### src/rtl/addr_addsub_pipe_pkg.sv
`default_nettype none
// ============================================================================
//  addr_addsub_pipe_pkg
//  Shared constants for the address add/subtract functional unit.
//
//  Contents:
//    OP_AADD / OP_ASUB  opcode values (Aj+Ak, Aj-Ak)
//    A_WIDTH            default address operand width
//    A_TAG_W            A-register destination index width (A0-A7)
//    is_legal_op()      true for opcodes this unit executes
//
//  Revision: 1.0  initial release
// ============================================================================
package addr_addsub_pipe_pkg;

  localparam logic [6:0] OP_AADD = 7'o030;
  localparam logic [6:0] OP_ASUB = 7'o031;
  localparam int         A_WIDTH = 24;
  localparam int         A_TAG_W = 3;

  function automatic logic is_legal_op(input logic [6:0] op);
    return (op == OP_AADD) || (op == OP_ASUB);
  endfunction

endpackage
`default_nettype wire

### src/rtl/addr_pipe_stage.sv
`default_nettype none
// ============================================================================
//  addr_pipe_stage
//  One delay stage of the address pipe: a valid bit plus an opaque payload.
//  The valid bit is cleared by asynchronous reset or synchronous flush; the
//  payload follows the previous stage unconditionally (don't-care when the
//  valid bit is low).
//
//  Ports:
//    clk         in   clock, rising edge
//    rst_n       in   asynchronous active-low reset
//    flush       in   clear the valid bit at this edge
//    prev_valid  in   valid bit from the preceding stage
//    prev_data   in   payload from the preceding stage
//    valid       out  registered valid bit
//    data        out  registered payload
//
//  Revision: 1.0  initial release
// ============================================================================
module addr_pipe_stage
  import addr_addsub_pipe_pkg::*;
#(
  parameter int PAYLOAD_W = A_WIDTH + A_TAG_W + 1
) (
  input  logic                 clk,
  input  logic                 rst_n,
  input  logic                 flush,
  input  logic                 prev_valid,
  input  logic [PAYLOAD_W-1:0] prev_data,
  output logic                 valid,
  output logic [PAYLOAD_W-1:0] data
);

  always_ff @(posedge clk or negedge rst_n) begin
    if (!rst_n) begin
      valid <= 1'b0;
      data  <= '0;
    end else begin
      valid <= prev_valid & ~flush;
      data  <= prev_data;
    end
  end

endmodule
`default_nettype wire

### src/rtl/addr_addsub_pipe.sv
`default_nettype none
// ============================================================================
//  addr_addsub_pipe
//  Fully pipelined address add/subtract unit (opcodes 030 Aj+Ak, 031 Aj-Ak).
//  One issue per clock, result STAGES clocks after issue, no backpressure.
//  Stage 1 performs the add; the remaining STAGES-1 stages are pure delay.
//
//  Ports:
//    clk, rst_n   clock (rising edge) / asynchronous active-low reset
//    i_valid      issue strobe, operands sampled on this edge
//    i_instr      7-bit opcode
//    i_aj, i_ak   operands (WIDTH bits)
//    i_tag        destination A-register index
//    i_flush      kill every in-flight operation (and a same-edge issue)
//    o_valid      one-cycle pulse per completed operation
//    o_result     sum/difference modulo 2^WIDTH
//    o_carry      carry out of MSB (subtract: 1 = no borrow)
//    o_tag        destination of o_result
//    o_illegal    one-cycle pulse after a valid issue with bad opcode
//    o_busy       any stage holds a valid operation
//
//  Revision: 1.0  initial release
// ============================================================================
module addr_addsub_pipe
  import addr_addsub_pipe_pkg::*;
#(
  parameter int WIDTH  = A_WIDTH,
  parameter int STAGES = 2,
  parameter int TAG_W  = A_TAG_W
) (
  input  logic             clk,
  input  logic             rst_n,
  input  logic             i_valid,
  input  logic [6:0]       i_instr,
  input  logic [WIDTH-1:0] i_aj,
  input  logic [WIDTH-1:0] i_ak,
  input  logic [TAG_W-1:0] i_tag,
  input  logic             i_flush,
  output logic             o_valid,
  output logic [WIDTH-1:0] o_result,
  output logic             o_carry,
  output logic [TAG_W-1:0] o_tag,
  output logic             o_illegal,
  output logic             o_busy
);

  // Payload layout: {tag, carry, result}
  localparam int PAYLOAD_W = TAG_W + 1 + WIDTH;

  logic             legal;
  logic             is_sub;
  logic [WIDTH-1:0] operand_b;
  logic [WIDTH:0]   sum;

  // Subtract is Aj + ~Ak + 1, so the carry-out doubles as "no borrow".
  always_comb begin
    legal     = is_legal_op(i_instr);
    is_sub    = (i_instr == OP_ASUB);
    operand_b = is_sub ? ~i_ak : i_ak;
    sum       = {1'b0, i_aj} + {1'b0, operand_b} + {{WIDTH{1'b0}}, is_sub};
  end

  logic                 s1_valid;
  logic [PAYLOAD_W-1:0] s1_data;
  logic                 illegal;

  // Illegal reporting is independent of flush: the issue is refused either way.
  always_ff @(posedge clk or negedge rst_n) begin
    if (!rst_n) begin
      s1_valid <= 1'b0;
      s1_data  <= '0;
      illegal  <= 1'b0;
    end else begin
      s1_valid <= i_valid & legal & ~i_flush;
      s1_data  <= {i_tag, sum};
      illegal  <= i_valid & ~legal;
    end
  end

  logic [STAGES-1:0]    valid_pipe;
  logic [PAYLOAD_W-1:0] data_pipe [STAGES];

  assign valid_pipe[0] = s1_valid;
  assign data_pipe[0]  = s1_data;

  generate
    for (genvar k = 1; k < STAGES; k++) begin : g_delay
      addr_pipe_stage #(
        .PAYLOAD_W (PAYLOAD_W)
      ) u_stage (
        .clk        (clk),
        .rst_n      (rst_n),
        .flush      (i_flush),
        .prev_valid (valid_pipe[k-1]),
        .prev_data  (data_pipe[k-1]),
        .valid      (valid_pipe[k]),
        .data       (data_pipe[k])
      );
    end
  endgenerate

  assign o_valid                     = valid_pipe[STAGES-1];
  assign {o_tag, o_carry, o_result}  = data_pipe[STAGES-1];
  assign o_illegal                   = illegal;
  assign o_busy                      = |valid_pipe;

endmodule
`default_nettype wire
### config.mk
export PLATFORM = asap7
export DESIGN_NAME = addr_addsub_pipe
export DESIGN_NICKNAME = d
export VERILOG_FILES = /design/src/rtl/addr_addsub_pipe_pkg.sv /design/src/rtl/addr_pipe_stage.sv /design/src/rtl/addr_addsub_pipe.sv
export SDC_FILE = /design/constraint.sdc
export NUM_CORES = 1
export LEC_CHECK = 0
export BUFFER_PORTS_ARGS = -buffer_cell BUFx3_ASAP7_75t_R
export CAP_MARGIN = 15
export CORE_ASPECT_RATIO = 1.75
export CORE_MARGIN = 2
export CORE_UTILIZATION = 25
export CORNER = BC
export CTS_BUF_LIST = BUFx2_ASAP7_75t_R BUFx4_ASAP7_75t_R BUFx8_ASAP7_75t_R
export CTS_CLUSTER_SIZE = 8
export DETAILED_ROUTE_END_ITERATION = 8
export HOLD_SLACK_MARGIN = 12.0
export SETUP_SLACK_MARGIN = 50.0
export SLEW_MARGIN = 40
export SYNTH_ARGS = -nofsm -noshare
export SYNTH_HDL_FRONTEND = slang
export SYNTH_SLANG_ARGS = --single-unit
export TNS_END_PERCENT = 100
### constraint.sdc
# times in ps, capacitances in fF
create_clock -name clk -period 1150 [get_ports clk]
set_input_delay 57.5 -clock clk [delete_from_list [all_inputs] [get_ports clk]]
set_output_delay 57.5 -clock clk [all_outputs]
set_load 3 [all_outputs]
Word-level counts from Yosys, hierarchy flattened. Index checks and enable logic that the tools add are counted.

Equality and inequality tests: 2. Reductions and logical operators: 2. Bitwise operators: 7. Add/subtract/negate cells: 2. Muxes and demuxes: 1.

Operators by type and width (number): adder 24 x 24 -> 25 bit (1); adder 25 x 1 -> 25 bit (1); two-way mux 24 bit (1); inverter 24 bit (1); equality test 7 x 5 -> 1 bit, second input constant (2); AND 1 bit (4); inverter 1 bit (2); OR reduction 2 bit (1); logical OR 1 bit (1).

Input bits: 62. Word-level logic and storage cells: 19. Output and inout port bits: 31. Bits in registers: 59.

Longest topological paths before layout. Gate-level depths: netlist of the first run.

Depth in word-level cells: 4. Depth in mapped cells: 17. Mapped depth without buffers: 13.

By module. From an unflattened synthesis of the first run, not the netlist that was laid out.

Cells, all modules: 563. Area, all modules: 72.390 um^2.

By module, submodules not included: addr_addsub_pipe (seq. area each 11.372 um^2, times used 1, cells an instance 502, area an instance 59.880 um^2); addr_pipe_stage (seq. area each 10.993 um^2, times used 1, cells an instance 61, area an instance 12.510 um^2).

Least setup slack after synthesis of the first run. Ideal clock, no wire load.

Kind: input to register. Start point: in i_instr[2]. End point: reg s1_data[22]. Path slack: 710.8 ps. Required time: 1135.3 ps. Buffers on the path: 4. Stages on the path: 17. Arrival time: 424.6 ps. Setup time: 14.7 ps. Cell sequence: INVx1 -> AND4x2 -> AND3x1 -> BUFx3 -> BUFx6f -> BUFx6f -> BUFx2 -> XNOR2x2 -> FAx1 -> OR4x1 -> AO32x1 -> OA211x2 -> NAND2x1 -> AND4x1 -> OR4x1 -> AO221x1 -> XOR2x2.

Longest elaborated chain between the ends: 4.

Ends and longest elaborated chain: from (decl) (line addr_addsub_pipe.sv:34) `input logic [6:0] i_instr,`; equality test 7 x 5 -> 1 bit * (line addr_addsub_pipe.sv:58) `is_sub = (i_instr == OP_ASUB);`; two-way mux 24 bit (line addr_addsub_pipe.sv:59) `operand_b = is_sub ? ~i_ak : i_ak;`; adder 24 x 24 -> 25 bit (line addr_addsub_pipe.sv:60) `sum = {1'b0, i_aj} + {1'b0, operand_b} + {{WIDTH{1'b0}}, is_sub};`; adder 25 x 1 -> 25 bit * (line addr_addsub_pipe.sv:60); named net sum[22] (line addr_addsub_pipe.sv:53) `logic [WIDTH:0] sum;`; to (signal assigned) (line addr_addsub_pipe.sv:75) `s1_data <= {i_tag, sum};`; to (decl) (line addr_addsub_pipe.sv:64) `logic [PAYLOAD_W-1:0] s1_data;`.

The timed path passes the listed nets; every way through them passes the cells marked *.

Worst setup path in the final report of the first run. Same ends and word-level chain as after synthesis.

==> impl_results.md, run 1 <==
* Worst Setup Start Kind: primary input
* Crit path time final at 434 ps
* Data required time at the worst endpoint at 1176 ps
* DRT iter0 DRCs at 99
* Share of cells above drive strength 1 at a little over a third
* Filler Cell Count at around 1,400
* CTS H-tree lvls at 3
* CP endpoint: s1_data[22]
* R2r endpoint: g_delay[1].u_stage.valid
* Mapped Area at 74.5 sq um
* Reg clk slew, reported paths at 10 ps
* CTS buffer count at 9
* R2r setup slk at around 1100 ps
* Crit path cell chain: BUFx3 > INVx1 > AND4x2 > AND3x1 > XNOR2x2 > FAx1 > OR4x1 > AO32x1 > OA211x2 > NAND2x1 > AND4x1 > OR4x1 > AO221x1 > XOR2x2
* Die area at 458 sq um
* CP startpoint: i_instr[2]
* Cell family with most CP delay: simple AND/OR/NAND/NOR gates
* 1st-pass router iterations at 4
* Util after Layout at 30.8%
* Slew HR at roughly 63%
* # hold bufs at CTS at 0
* Vias in the first global route at 5,381
* CP max stage cell: AND4x2
* Final period utilization at 37.8%
* Worst Setup End Kind: flip-flop
* Postcts setup bufs at 0
* Global-route wire length before repair at 2870 um
* Vias per cell at 6.25
* ANT nets after route at 0
* Leak at 49.4 nW
* Syn Inst Count at 596
* Most numerous cell in the Yosys netlist: INVx1
* RSZ-0062 raised after global routing: no
* Crit Reg-Reg Startpoint: s1_valid
* Core area at 294 sq um
* Global route overflow at 0
* CP max FO at 40
* Synthesized area per cell at between 0.1 and 0.15 sq um
* TNS Setup at 0 ps
* Outcome: finished, final reports clean
* Final hold vios at 0
* Top cell type's share of synthesized area at 30.0%
* CP peak stage delay at 68 ps
* Final wirelength at 1870 um
* CTS tree: built
* Synth Flop Type: DFFASRHQNx1
* Post-synth top area cell: DFFASRHQNx1
* Post-CTS sizing at 0
* Reg2Reg Depth at 1
* Largest net degree at the start of global routing at 60
* VDD IR max at between 0.6 and 0.7 mV
* Total track usage at 4.98%
* Clk buf depth at 2
* MaxCap Viol Count at 0
* Synth Register Bits at 59
* Seq/Total Area, Yosys at 30.0%
* Post-DP HPWL at 1500 um
* CP Buf/Inv Count at 2
* Routed wire per std cell at 2.06 um
* FP Rows at 84
* Power Density at ~3100 mW/mm^2
* Root Buffer Master: BUFx8
* Endpoints failing setup at 0
* Port Buffers at 92
* Area contributors post-synth: DFFASRHQNx1 30%, XNOR2x2 13%, AO21x1 9.5%, INVx1 5.8%, AND2x2 3.4%
* Chip Width at 17.1 um
* Antenna diodes at 0
* Peak Freq at 2300 MHz
* Total power at 0.278 mW
* Clock Latency Late Sink at 41 ps
* Most used cell, CP: OR4x1
* Clk_skew at roughly 1.6 ps
* Commonest cells post-synth: 99 x INVx1, 81 x AO21x1, 61 x XNOR2x2
* Actual slew at the worst max-slew pin at roughly 120 ps
* Warnings from Yosys at 1
* Hold Path Class: primary input to flip-flop
* Setup CP Type: primary input to flip-flop
* # DRC at 0
* Die Y-Extent at 26.8 um
* Total stage count of the critical path at 14
* Async S/R FF share, synth at between 90% and 100%
* Count of pins over their slew limit at 0
* Num Clock Sinks at slightly below 60
* RD Place Congestion at approximately 0.56
* Boundary pin count at 93
* Starting Density at 25.4%
* WP data arrival at roughly 460 ps
* Vias at 5,666
* Nets at between 700 and 800
* Area Overhead vs Synth at 21.5%
* Yosys cell types at between 40 and 50
[layer usage]
layer | vias to the layer above | routed length [um] | part of all wire [%] | global-route usage [%]
M1 | 2248 | - | - | -
M2 | 3104 | 648 | 35 | 9.37
M3 | 246 | 981 | 53 | 10.7
M4 | 68 | 145 | 7.8 | 1.93
M5 | 0 | 89 | 4.8 | 2.16
M6 | 0 | 0 | 0 | 0
M7 | - | 0 | 0 | 0
[flip-flops by register name, indices dropped and copies added, names as in the netlist]
signal	flops
g_delay.u_stage.data	28
g_delay.u_stage.valid	1
o_illegal	1
s1_data	28
s1_valid	1
[cell type report]
type	instances	area [sq um]	share of cell area (%)
Clock inverter	2	0.117	0.129
Inverter	99	4.33	4.78
Tap cell	168	4.90	5.41
Tie cell	59	2.58	2.85
Multi-Input combinational cell	408	45.3	50.1
Timing Repair Buffer	98	8.76	9.68
Clock buffer	14	2.14	2.37
Sequential cell	59	22.4	24.7
[cell usage in the layout, fill, tap and decap left out, types with 8 or more instances in the layout]
master | netlist | routed
NOR2x1 | 20 | 20
NAND2x1 | 24 | 24
AO221x1 | 8 | 8
AND4x1 | 17 | 17
DFFASRHQNx1 | 59 | 59
OR4x1 | 10 | 10
OA211x2 | 18 | 18
OR3x1 | 20 | 20
BUFx3 | 6 | 94
INVx1 | 99 | 99
AND3x1 | 26 | 26
AO21x1 | 81 | 81
TIEHIx1 | 1 | 59
BUFx8 | 0 | 11
XNOR2x2 | 61 | 61
AND2x2 | 29 | 29
AOI21x1 | 10 | 10
AO32x1 | 10 | 10
OA21x2 | 22 | 22
[report_power, final]
group | internal [mW] | switching (mW) | total [mW]
Sequential | 0.0874 | 0.00457 | 0.0919
Clock | 0.0468 | 0.0296 | 0.0764
Combinational | 0.0554 | 0.0539 | 0.109
[cells by family (layout without fill, tap and decap cells)]
logic type / Yosys count / after routing / synth area share (%)
compound gates: 177 / 177 / 25.7
simple gates: 160 / 160 / 19.8
buf+inv: 128 / 213 / 9.12
xor+xnor: 70 / 70 / 15.1
flops: 59 / 59 / 30.0
fa+ha+maj: 1 / 1 / 0.274
other cells: 1 / 59 / 0.0587
[through the flow]
step	std cells	instance area [sq um]	setup WS (ps)	hold WS, ps
after floorplan	654	77.1	711	30.8
after global placement	887	87.7	681	30.9
after detailed placement	887	87.7	677	31.1
after CTS	903	90.0	720	12.1
after global routing	907	90.5	705	20.0
final	907	90.5	716	22.7
[worst min path at each step]
stage	startpoint	endpoint	slack, ps	depth (start not counted)
after floorplan	s1_data[0]	g_delay[1].u_stage.data[0]	31	1
after global placement	s1_data[26]	g_delay[1].u_stage.data[26]	31	1
after detailed placement	s1_data[1]	g_delay[1].u_stage.data[1]	31	1
after CTS	i_tag[1]	s1_data[26]	12	1
after global routing	i_flush	g_delay[1].u_stage.valid	20	2
final	i_flush	g_delay[1].u_stage.valid	23	2
(Power assumes the default switching activity.)
==> run 2: changes to the inputs <==
- ABC_AREA: unset -> 1
- clock period: 1150 -> 410 ps (I/O delays scaled with it)
==> run 2 against run 1 <==
Effect of this change:
- routed wire length is 19% lower
- largest power group unchanged
- sequential power rose to 2.7 times the previous value
- clock-buffer cell count down 2
- global-route usage down 0.71 points
- final cell count is 4.7% higher
- clock power increased to 2.6 times the previous value
- combinational power grew to 2.6 times the previous value
- area after synthesis is 2.2% lower
- die area decreased by 1.8%
- sequential share of layout area fell by 0.28 points
- via count shrank 16%
==> impl_results.md, run 2 <==
* Hold EP: s1_data[27] (was g_delay[1].u_stage.valid)
* Post-synthesis compound-gate area fraction at 18.7% (was 25.7%)
* CTS buffer count at 9 (unchanged)
* Synth Register Bits at 59 (unchanged)
* R2r setup slk at 328 ps (was 1081 ps)
* Internal Power at 0.470 mW (was 0.190 mW)
* Peak Freq at 3630 MHz
* Largest regs: g_delay.u_stage.data (28), s1_data (28) (unchanged)
* TNS Setup at 0 ps (unchanged)
* Worst Setup Start Kind: primary input (unchanged)
* # hold bufs at CTS at 25 (was 0)
* Final wirelength at 1510 um (was 1870 um)
* Hold depth at 4 (was 2)
* WP data arrival at 301 ps (was 460 ps)
* Mapped Area at 72.9 sq um (was 74.5 sq um)
* Crit Reg-Reg Startpoint: s1_valid (unchanged)
* Die area at 450 sq um (was 458 sq um)
* Reg2Reg Depth at 2 (was 1)
* Synthesized area per cell at 0.122 sq um (was 0.125 sq um)
* Count of pins over their slew limit at 0 (unchanged)
* Seq/Total Area, Yosys at 30.7% (was 30.0%)
* Postcts setup bufs at 0 (unchanged)
* Adder-Cell Fraction of Synth Area at 0.460% (was 0.274%)
* Post-DP HPWL at 1360 um (was 1500 um)
* Commonest non-fill, non-tap cells in the layout: 170 x INVx1, 96 x BUFx3, 65 x NAND2x1 (was 99 x INVx1, 94 x BUFx3, 81 x AO21x1, 61 x XNOR2x2)
* Warnings from Yosys at 1 (unchanged)
* Hold path start: i_tag[2] (was i_flush)
* Top cell type's share of synthesized area at 30.7% (was 30.0%)
* Post-synth top area cell: DFFASRHQNx1 (unchanged)
* Leading cell type in the layout, fill and taps excluded: INVx1 (unchanged)
* Synth Flop Type: DFFASRHQNx1 (unchanged)
* Hold Path Class: primary input to flip-flop (unchanged)
* Power Density at 7870 mW/mm^2 (was 3070 mW/mm^2)
* RSZ-0062 raised after global routing: no (unchanged)
* Post-synthesis simple-gate area fraction at 28.9% (was 19.8%)
* Yosys cell types at 29 (was 44)
* Combinational Power Share at 38.5% (was 39.4%)
* Vias per cell at 5.03 (was 6.25)
* Starting Density at 25.3% (was 25.4%)
* CP max FO at 11 (was 40)
* Syn Inst Count at 598 (was 596)
* FP Rows at 83 (was 84)
* Vias in the first global route at 4,892 (was 5,381)
* Reg clk slew, reported paths at 10 ps (about the same)
* CTS H-tree lvls at 3 (unchanged)
* Num Clock Sinks at 59 (unchanged)
* Port Buffers at 92 (unchanged)
* Final period utilization at 67.1%
* Die Y-Extent at 26.6 um (was 26.8 um)
* Pre-CTS WS at 96.0 ps (was 677 ps)
* DRT iter0 DRCs at 29 (was 99)
* Switching Power at 0.251 mW (was 0.0881 mW)
* Area contributors post-synth: DFFASRHQNx1 31%, INVx1 10%, OAI21x1 9.4%, AOI21x1 7.8%, NAND2x1 7.8% (was DFFASRHQNx1 30%, XNOR2x2 13%, AO21x1 9.5%, INVx1 5.8%, AND2x2 3.4%)
* Endpoints failing setup at 0 (unchanged)
* Worst setup margin at 135 ps (was 716 ps)
* Filler Cell Count at 1,504 (was 1,446)
* Commonest cells post-synth: 170 x INVx1, 65 x NAND2x1, 59 x DFFASRHQNx1, 59 x OAI21x1, 58 x NOR2x1 (was 99 x INVx1, 81 x AO21x1, 61 x XNOR2x2)
* Post-CTS sizing at 0 (unchanged)
* Outcome: finished, final reports clean (unchanged)
* Largest family of logic cells by synthesized area: simple AND/OR/NAND/NOR gates (was compound AO/OA/AOI/OAI gates)
* RD Place Congestion at 0.567 (was 0.562)
* Final hold vios at 0 (unchanged)
* Setup CP Type: primary input to flip-flop (unchanged)
* Worst Setup End Kind: flip-flop (unchanged)
* Largest net degree at the start of global routing at 60 (unchanged)
* Antenna diodes at 0 (unchanged)
* Async S/R FF share, synth at 100% (unchanged)
* Vias at 4,783 (was 5,666)
* Boundary pin count at 93 (unchanged)
* Most numerous cell in the Yosys netlist: INVx1 (unchanged)
* Clk_skew at 1.92 ps (was 1.63 ps)
* VDD IR max at 2.67 mV (was 0.640 mV)
* Global route overflow at 0 (unchanged)
* Nets at 843 (was 797)
* ANT nets after route at 0 (unchanged)
* Crit path time final at between 200 and 300 ps
* Clock power share at 27.3% (was 27.5%)
* Total track usage at 4.27% (was 4.98%)
* # DRC at 0 (unchanged)
* MaxCap Viol Count at 0 (unchanged)
* Actual slew at the worst max-slew pin at 150 ps (was 118 ps)
* Routed wire per std cell at 1.58 um (was 2.06 um)
* Slew HR at 53.2% (was 63.0%)
* Sw Ratio at 34.8% (was 31.7%)
* Global-route wire length before repair at 2410 um (was 2870 um)
* Clock Latency Late Sink at 40 ps (was 41 ps)
* 1st-pass router iterations at 3 (was 4)
* Core area at 288 sq um (was 294 sq um)
* CTS tree: built (unchanged)
* XOR/XNOR Fraction of Synth Area at 9.28% (was 15.1%)
* Clk buf depth at 2 (unchanged)
* Chip Width at 16.9 um (was 17.1 um)
* R2r endpoint: g_delay[1].u_stage.valid (unchanged)
* Share of cells above drive strength 1 at 26.3% (was 36.0%)
* Root Buffer Master: BUFx8 (unchanged)
* Data required time at the worst endpoint at 435 ps (was 1176 ps)
* Part of the power in registers at 34.2% (was 33.1%)
* Area Overhead vs Synth at 25.6% (was 21.5%)
* Leak at 45.9 nW (was 49.4 nW)
run 2: cell count changes in the layout (fill, tap and decap cells not counted), moves of 21 or more:
cell | before | now
NOR2x1 | 20 | 58
AOI21x1 | 10 | 49
NAND3x1 | 0 | 31
OAI21x1 | 5 | 59
INVx1 | 99 | 170
XOR2x2 | 6 | 35
BUFx2 | 6 | 28
XNOR2x2 | 61 | 5
OA21x2 | 22 | 1
AND3x1 | 26 | 2
AO21x1 | 81 | 9
AND2x2 | 29 | 8
NAND2x1 | 24 | 65
run 2: cell type report:
class	count	area, sq um	share of cell area [%]
repair buffers	122	10.3	11.2
well taps	166	4.84	5.29
clock inverters	3	0.175	0.191
tie cells	59	2.58	2.82
clock buffers	12	1.90	2.07
inverters	173	7.61	8.31
flip-flops and latches	59	22.4	24.4
multi-input cells	356	41.8	45.7
run 2: cells by family after synthesis:
logic type      Yosys count
compound gates          119
xor+xnor                 42
fa+ha+maj                 2
buf+inv                 182
flops                    59
other cells               1
simple gates            193
run 2: power by group through the flow:
stage	Sequential, mW	Clock, mW	Combinational (mW)
floorplan	0.249	0	0.199
global placement	0.250	0	0.275
detailed placement	0.250	0	0.276
CTS	0.246	0.203	0.282
global route	0.248	0.210	0.294
finish	0.246	0.197	0.278
run 2: per-layer routing:
| metal | routed length [um] | up-vias | global-route usage [%] |
|---|---|---|---|
| M1 | - | 2080 | - |
| M2 | 459 | 2499 | 6.98 |
| M3 | 839 | 149 | 9.90 |
| M4 | 108 | 55 | 1.66 |
| M5 | 97 | 0 | 2.07 |
| M6 | 0 | 0 | 0 |
| M7 | 0 | - | 0 |
run 2: how the worst max path moves through the flow:
stage / from / to / slack [ps] / cells past startpoint
2_1_floorplan: i_instr[2] / s1_data[16] / 130 / 15
3_3_place_gp: i_instr[6] / s1_data[12] / 99 / 15
3_5_place_dp: i_instr[6] / s1_data[12] / 96 / 15
4_1_cts: i_instr[6] / s1_data[12] / 137 / 15
5_1_grt: i_instr[6] / s1_data[13] / 124 / 14
6_report: i_instr[6] / s1_data[13] / 135 / 14
run 2: per-stage QoR:
step / area, sq um / power [mW] / hold slack [ps] / cells / utilization [%]
6_report: 91.6 / 0.721 / 14.5 / 950 / 31.8
2_1_floorplan: 75.4 / 0.448 / 3.60 / 656 / -
4_1_cts: 91.5 / 0.731 / 12.2 / 949 / 31.8
5_1_grt: 91.6 / 0.752 / 12.1 / 950 / 31.8
3_5_place_dp: 87.6 / 0.526 / 20.9 / 909 / 30.4
3_3_place_gp: 87.6 / 0.525 / 20.8 / 909 / 30.4
run 2: critical path, cell delays in order:
cell and delay [ps]:
BUFx3 13, NOR2x1 10, NAND2x1 44, BUFx3 38, OAI21x1 15, NAND3x1 21
NAND2x1 19, NOR2x1 15, INVx1 9, OAI21x1 19, INVx1 11, NOR2x1 17
NOR2x1 11, XOR2x2 25
==> run 3: changes to the inputs <==
- clock period: 410 -> 280 ps (I/O delays scaled with it)
==> run 3 against run 2 <==
Effect of this change:
- routed wire length increased by 6.0%
- total power is 50% higher
- clock skew is 0.17 ps higher
- largest power group unchanged
- global-route usage about the same
- combinational power increased by 57%
- core utilization rose by 2.2 points
- clock-buffer cell count down 3
- cell area grew 6.9%
- non-clock buffer count is 43 higher
- clock power increased by 46%
==> impl_results.md, run 3 (synthesized netlist as in run 2, its figures left out) <==
* Vias at 5,008 (was 4,783)
* RSZ-0062 raised after global routing: yes (was no)
* Clock Latency Late Sink at 40 ps (about the same)
* Die Y-Extent at 26.6 um (unchanged)
* Share of cells above drive strength 1 at 32.0% (was 26.3%)
* Largest regs: g_delay.u_stage.data (28), s1_data (28) (unchanged)
* Core area at 288 sq um (unchanged)
* Setup CP Type: primary input to flip-flop (unchanged)
* RD Place Congestion at 0.571 (was 0.567)
* Vias per cell at 5.04 (was 5.03)
* CTS tree: built (unchanged)
* Sequential Area at 22.4 sq um (unchanged)
* Chip Width at 16.9 um (unchanged)
* Largest net degree at the start of global routing at 41 (was 60)
* Endpoints failing setup at 0 (unchanged)
* Hold path start: i_aj[10] (was i_tag[2])
* Clk buf depth at 2 (unchanged)
* Most used cell, CP: NOR2x1 (unchanged)
* Hold EP: s1_data[10] (was s1_data[27])
* Final period utilization at about four fifths
* WP data arrival at 250 ps (was 301 ps)
* Hold Path Class: primary input to flip-flop (unchanged)
* Crit path time final at 225 ps
* Final hold vios at 0 (unchanged)
* Multi-input gate area at 43.2 sq um (was 41.8 sq um)
* Placed Area at 89.6 sq um (was 87.6 sq um)
* FP Rows at 83 (unchanged)
* CTS H-tree lvls at 3 (unchanged)
* Non-Filler Instances at 994 (was 950)
* Root Buffer Master: BUFx8 (unchanged)
* R2r endpoint: g_delay[1].u_stage.valid (unchanged)
* Clk_skew at 2.09 ps (was 1.92 ps)
* Worst Setup End Kind: flip-flop (unchanged)
* Post-DP HPWL at 1370 um (was 1360 um)
* Leak at 52.4 nW (was 45.9 nW)
* CTS buffer count at 9 (unchanged)
* # DRC at 0 (unchanged)
* Count of pins over their slew limit at 0 (unchanged)
* Final instance area at 97.9 sq um (was 91.6 sq um)
* Antenna diodes at 0 (unchanged)
* Actual slew at the worst max-slew pin at 111 ps (was 150 ps)
* 1st-pass router iterations at 2 (was 3)
* Nets at 886 (was 843)
* Crit Reg-Reg Startpoint: s1_valid (unchanged)
* Final wirelength at 1600 um (was 1510 um)
* R2r setup slk at 198 ps (was 328 ps)
* DRT iter0 DRCs at 39 (was 29)
* Worst Setup Start Kind: primary input (unchanged)
* Routed wire per std cell at 1.61 um (was 1.58 um)
* ANT nets after route at 0 (unchanged)
* Power Density at 11,100 mW/mm^2 (was 7870 mW/mm^2)
* Total stage count of the critical path at 16 (was 14)
* MaxCap Viol Count at 0 (unchanged)
* VDD IR max at 2.98 mV (was 2.67 mV)
* Area Overhead vs Synth at 34.3% (was 25.6%)
* Leading cell type in the layout, fill and taps excluded: INVx1 (unchanged)
* Worst setup margin at 54.5 ps (was 135 ps)
* Reg clk slew, reported paths at 11 ps (was 10 ps)
* Die area at 450 sq um (unchanged)
* Data required time at the worst endpoint at 305 ps (was 435 ps)
* Global-route wire length before repair at 2450 um (was 2410 um)
* Port Buffers at 92 (unchanged)
* Commonest non-fill, non-tap cells in the layout: 168 x INVx1, 115 x BUFx3, 61 x NAND2x1 (was 170 x INVx1, 96 x BUFx3, 65 x NAND2x1)
* Total track usage at 4.27% (about the same)
* TNS Setup at 0 ps (unchanged)
* Placed Instances at 926 (was 909)
* Crit path cell chain: BUFx3 > INVx1 > NOR2x1 > NAND2x2 > BUFx6f > OAI21x1 > AOI21x1 > INVx1 > NAND2x1 > NOR2x1 > NAND2x1 > NOR2x1 > NAND2x1 > INVx2 > NOR2x1 > XOR2x2 (was BUFx3 > NOR2x1 > NAND2x1 > BUFx3 > OAI21x1 > NAND3x1 > NAND2x1 > NOR2x1 > INVx1 > OAI21x1 > INVx1 > NOR2x1 > NOR2x1 > XOR2x2)
* CP Buf/Inv Count at 5 (was 4)
* Reg2Reg Depth at 2 (unchanged)
* CP peak stage delay at 25 ps (was 44 ps)
* Cell family with most CP delay: simple AND/OR/NAND/NOR gates (unchanged)
* Util after Layout at 34.0% (was 31.8%)
* Hold depth at 3 (was 4)
* Starting Density at 25.3% (unchanged)
* CP max FO at 10 (was 11)
* Filler Cell Count at 1,486 (was 1,504)
* Pre-CTS WS at 5.74 ps (was 96.0 ps)
* Global route overflow at 0 (unchanged)
* Outcome: finished, final reports clean (unchanged)
* Peak Freq at 4440 MHz
* Boundary pin count at 93 (unchanged)
* Vias in the first global route at 5,013 (was 4,892)
* CP max stage cell: XOR2x2 (was NAND2x1)
* Slew HR at 65.3% (was 53.2%)
* Num Clock Sinks at 59 (unchanged)
run 3: changes by cell type in the layout (fill, tap and decap cells not counted), moves of 4 or more:
cell     previous run  this run
BUFx3              96       115
BUFx2              28        39
BUFx6f              0         5
NAND3x2             0         9
NAND2x1            65        61
NAND3x1            31        22
NAND2x2             8        12
INVx3               0         4
run 3: metrics by stage:
step / hold WS (ps) / total power, mW
after floorplan: -2.90 / 0.657
after global placement: 14.3 / 0.780
after detailed placement: 14.3 / 0.782
after CTS: 12.2 / 1.09
after global routing: 12.5 / 1.13
final: 14.1 / 1.08
run 3: final cells by class:
type	count	area share [%]
multi-input combinational	356	44.2
sequential	59	22.8
timing repair buffer	165	15.3
inverter	173	7.94
tap	166	4.94
tie	59	2.64
clock buffer	9	1.61
clock inverter	7	0.536
run 3: worst max path at each step:
stage	from	endpoint	slack (ps)
6_report	i_instr[3]	s1_data[12]	55
5_1_grt	i_instr[1]	s1_data[24]	47
4_1_cts	i_instr[1]	s1_data[13]	49
3_5_place_dp	i_instr[1]	s1_data[12]	6
3_3_place_gp	i_instr[1]	s1_data[12]	6
2_1_floorplan	i_instr[1]	s1_data[12]	16
run 3: tightest hold or removal path, cell delays in order:
cell and delay, ps:
BUFx3 12, XOR2x2 20, XOR2x2 19
run 3: what timing repair did:
item,in CTS,in global routing
gates resized for setup,2,26
gates cloned,0,2
setup endpoints to repair,6,15
pin swaps,0,31
endpoints found under the hold margin,75,0
hold buffers,39,0
setup buffers,0,11
run 3: layer usage:
| metal | wire length (um) | vias to the layer above | track usage (%) |
|---|---|---|---|
| M7 | 0 | - | 0 |
| M4 | 98 | 51 | 1.31 |
| M6 | 0 | 0 | 0 |
| M2 | 502 | 2645 | 7.34 |
| M3 | 910 | 153 | 9.97 |
| M5 | 84 | 0 | 1.91 |
| M1 | - | 2159 | - |
run 3: power breakdown:
| part | leakage (nW) | total, mW | internal, mW | switching (mW) |
|---|---|---|---|---|
| logic | 43.6 | 0.436 | 0.190 | 0.246 |
| registers | 6.98 | 0.360 | 0.345 | 0.0157 |
| clock network | 1.73 | 0.288 | 0.157 | 0.131 |
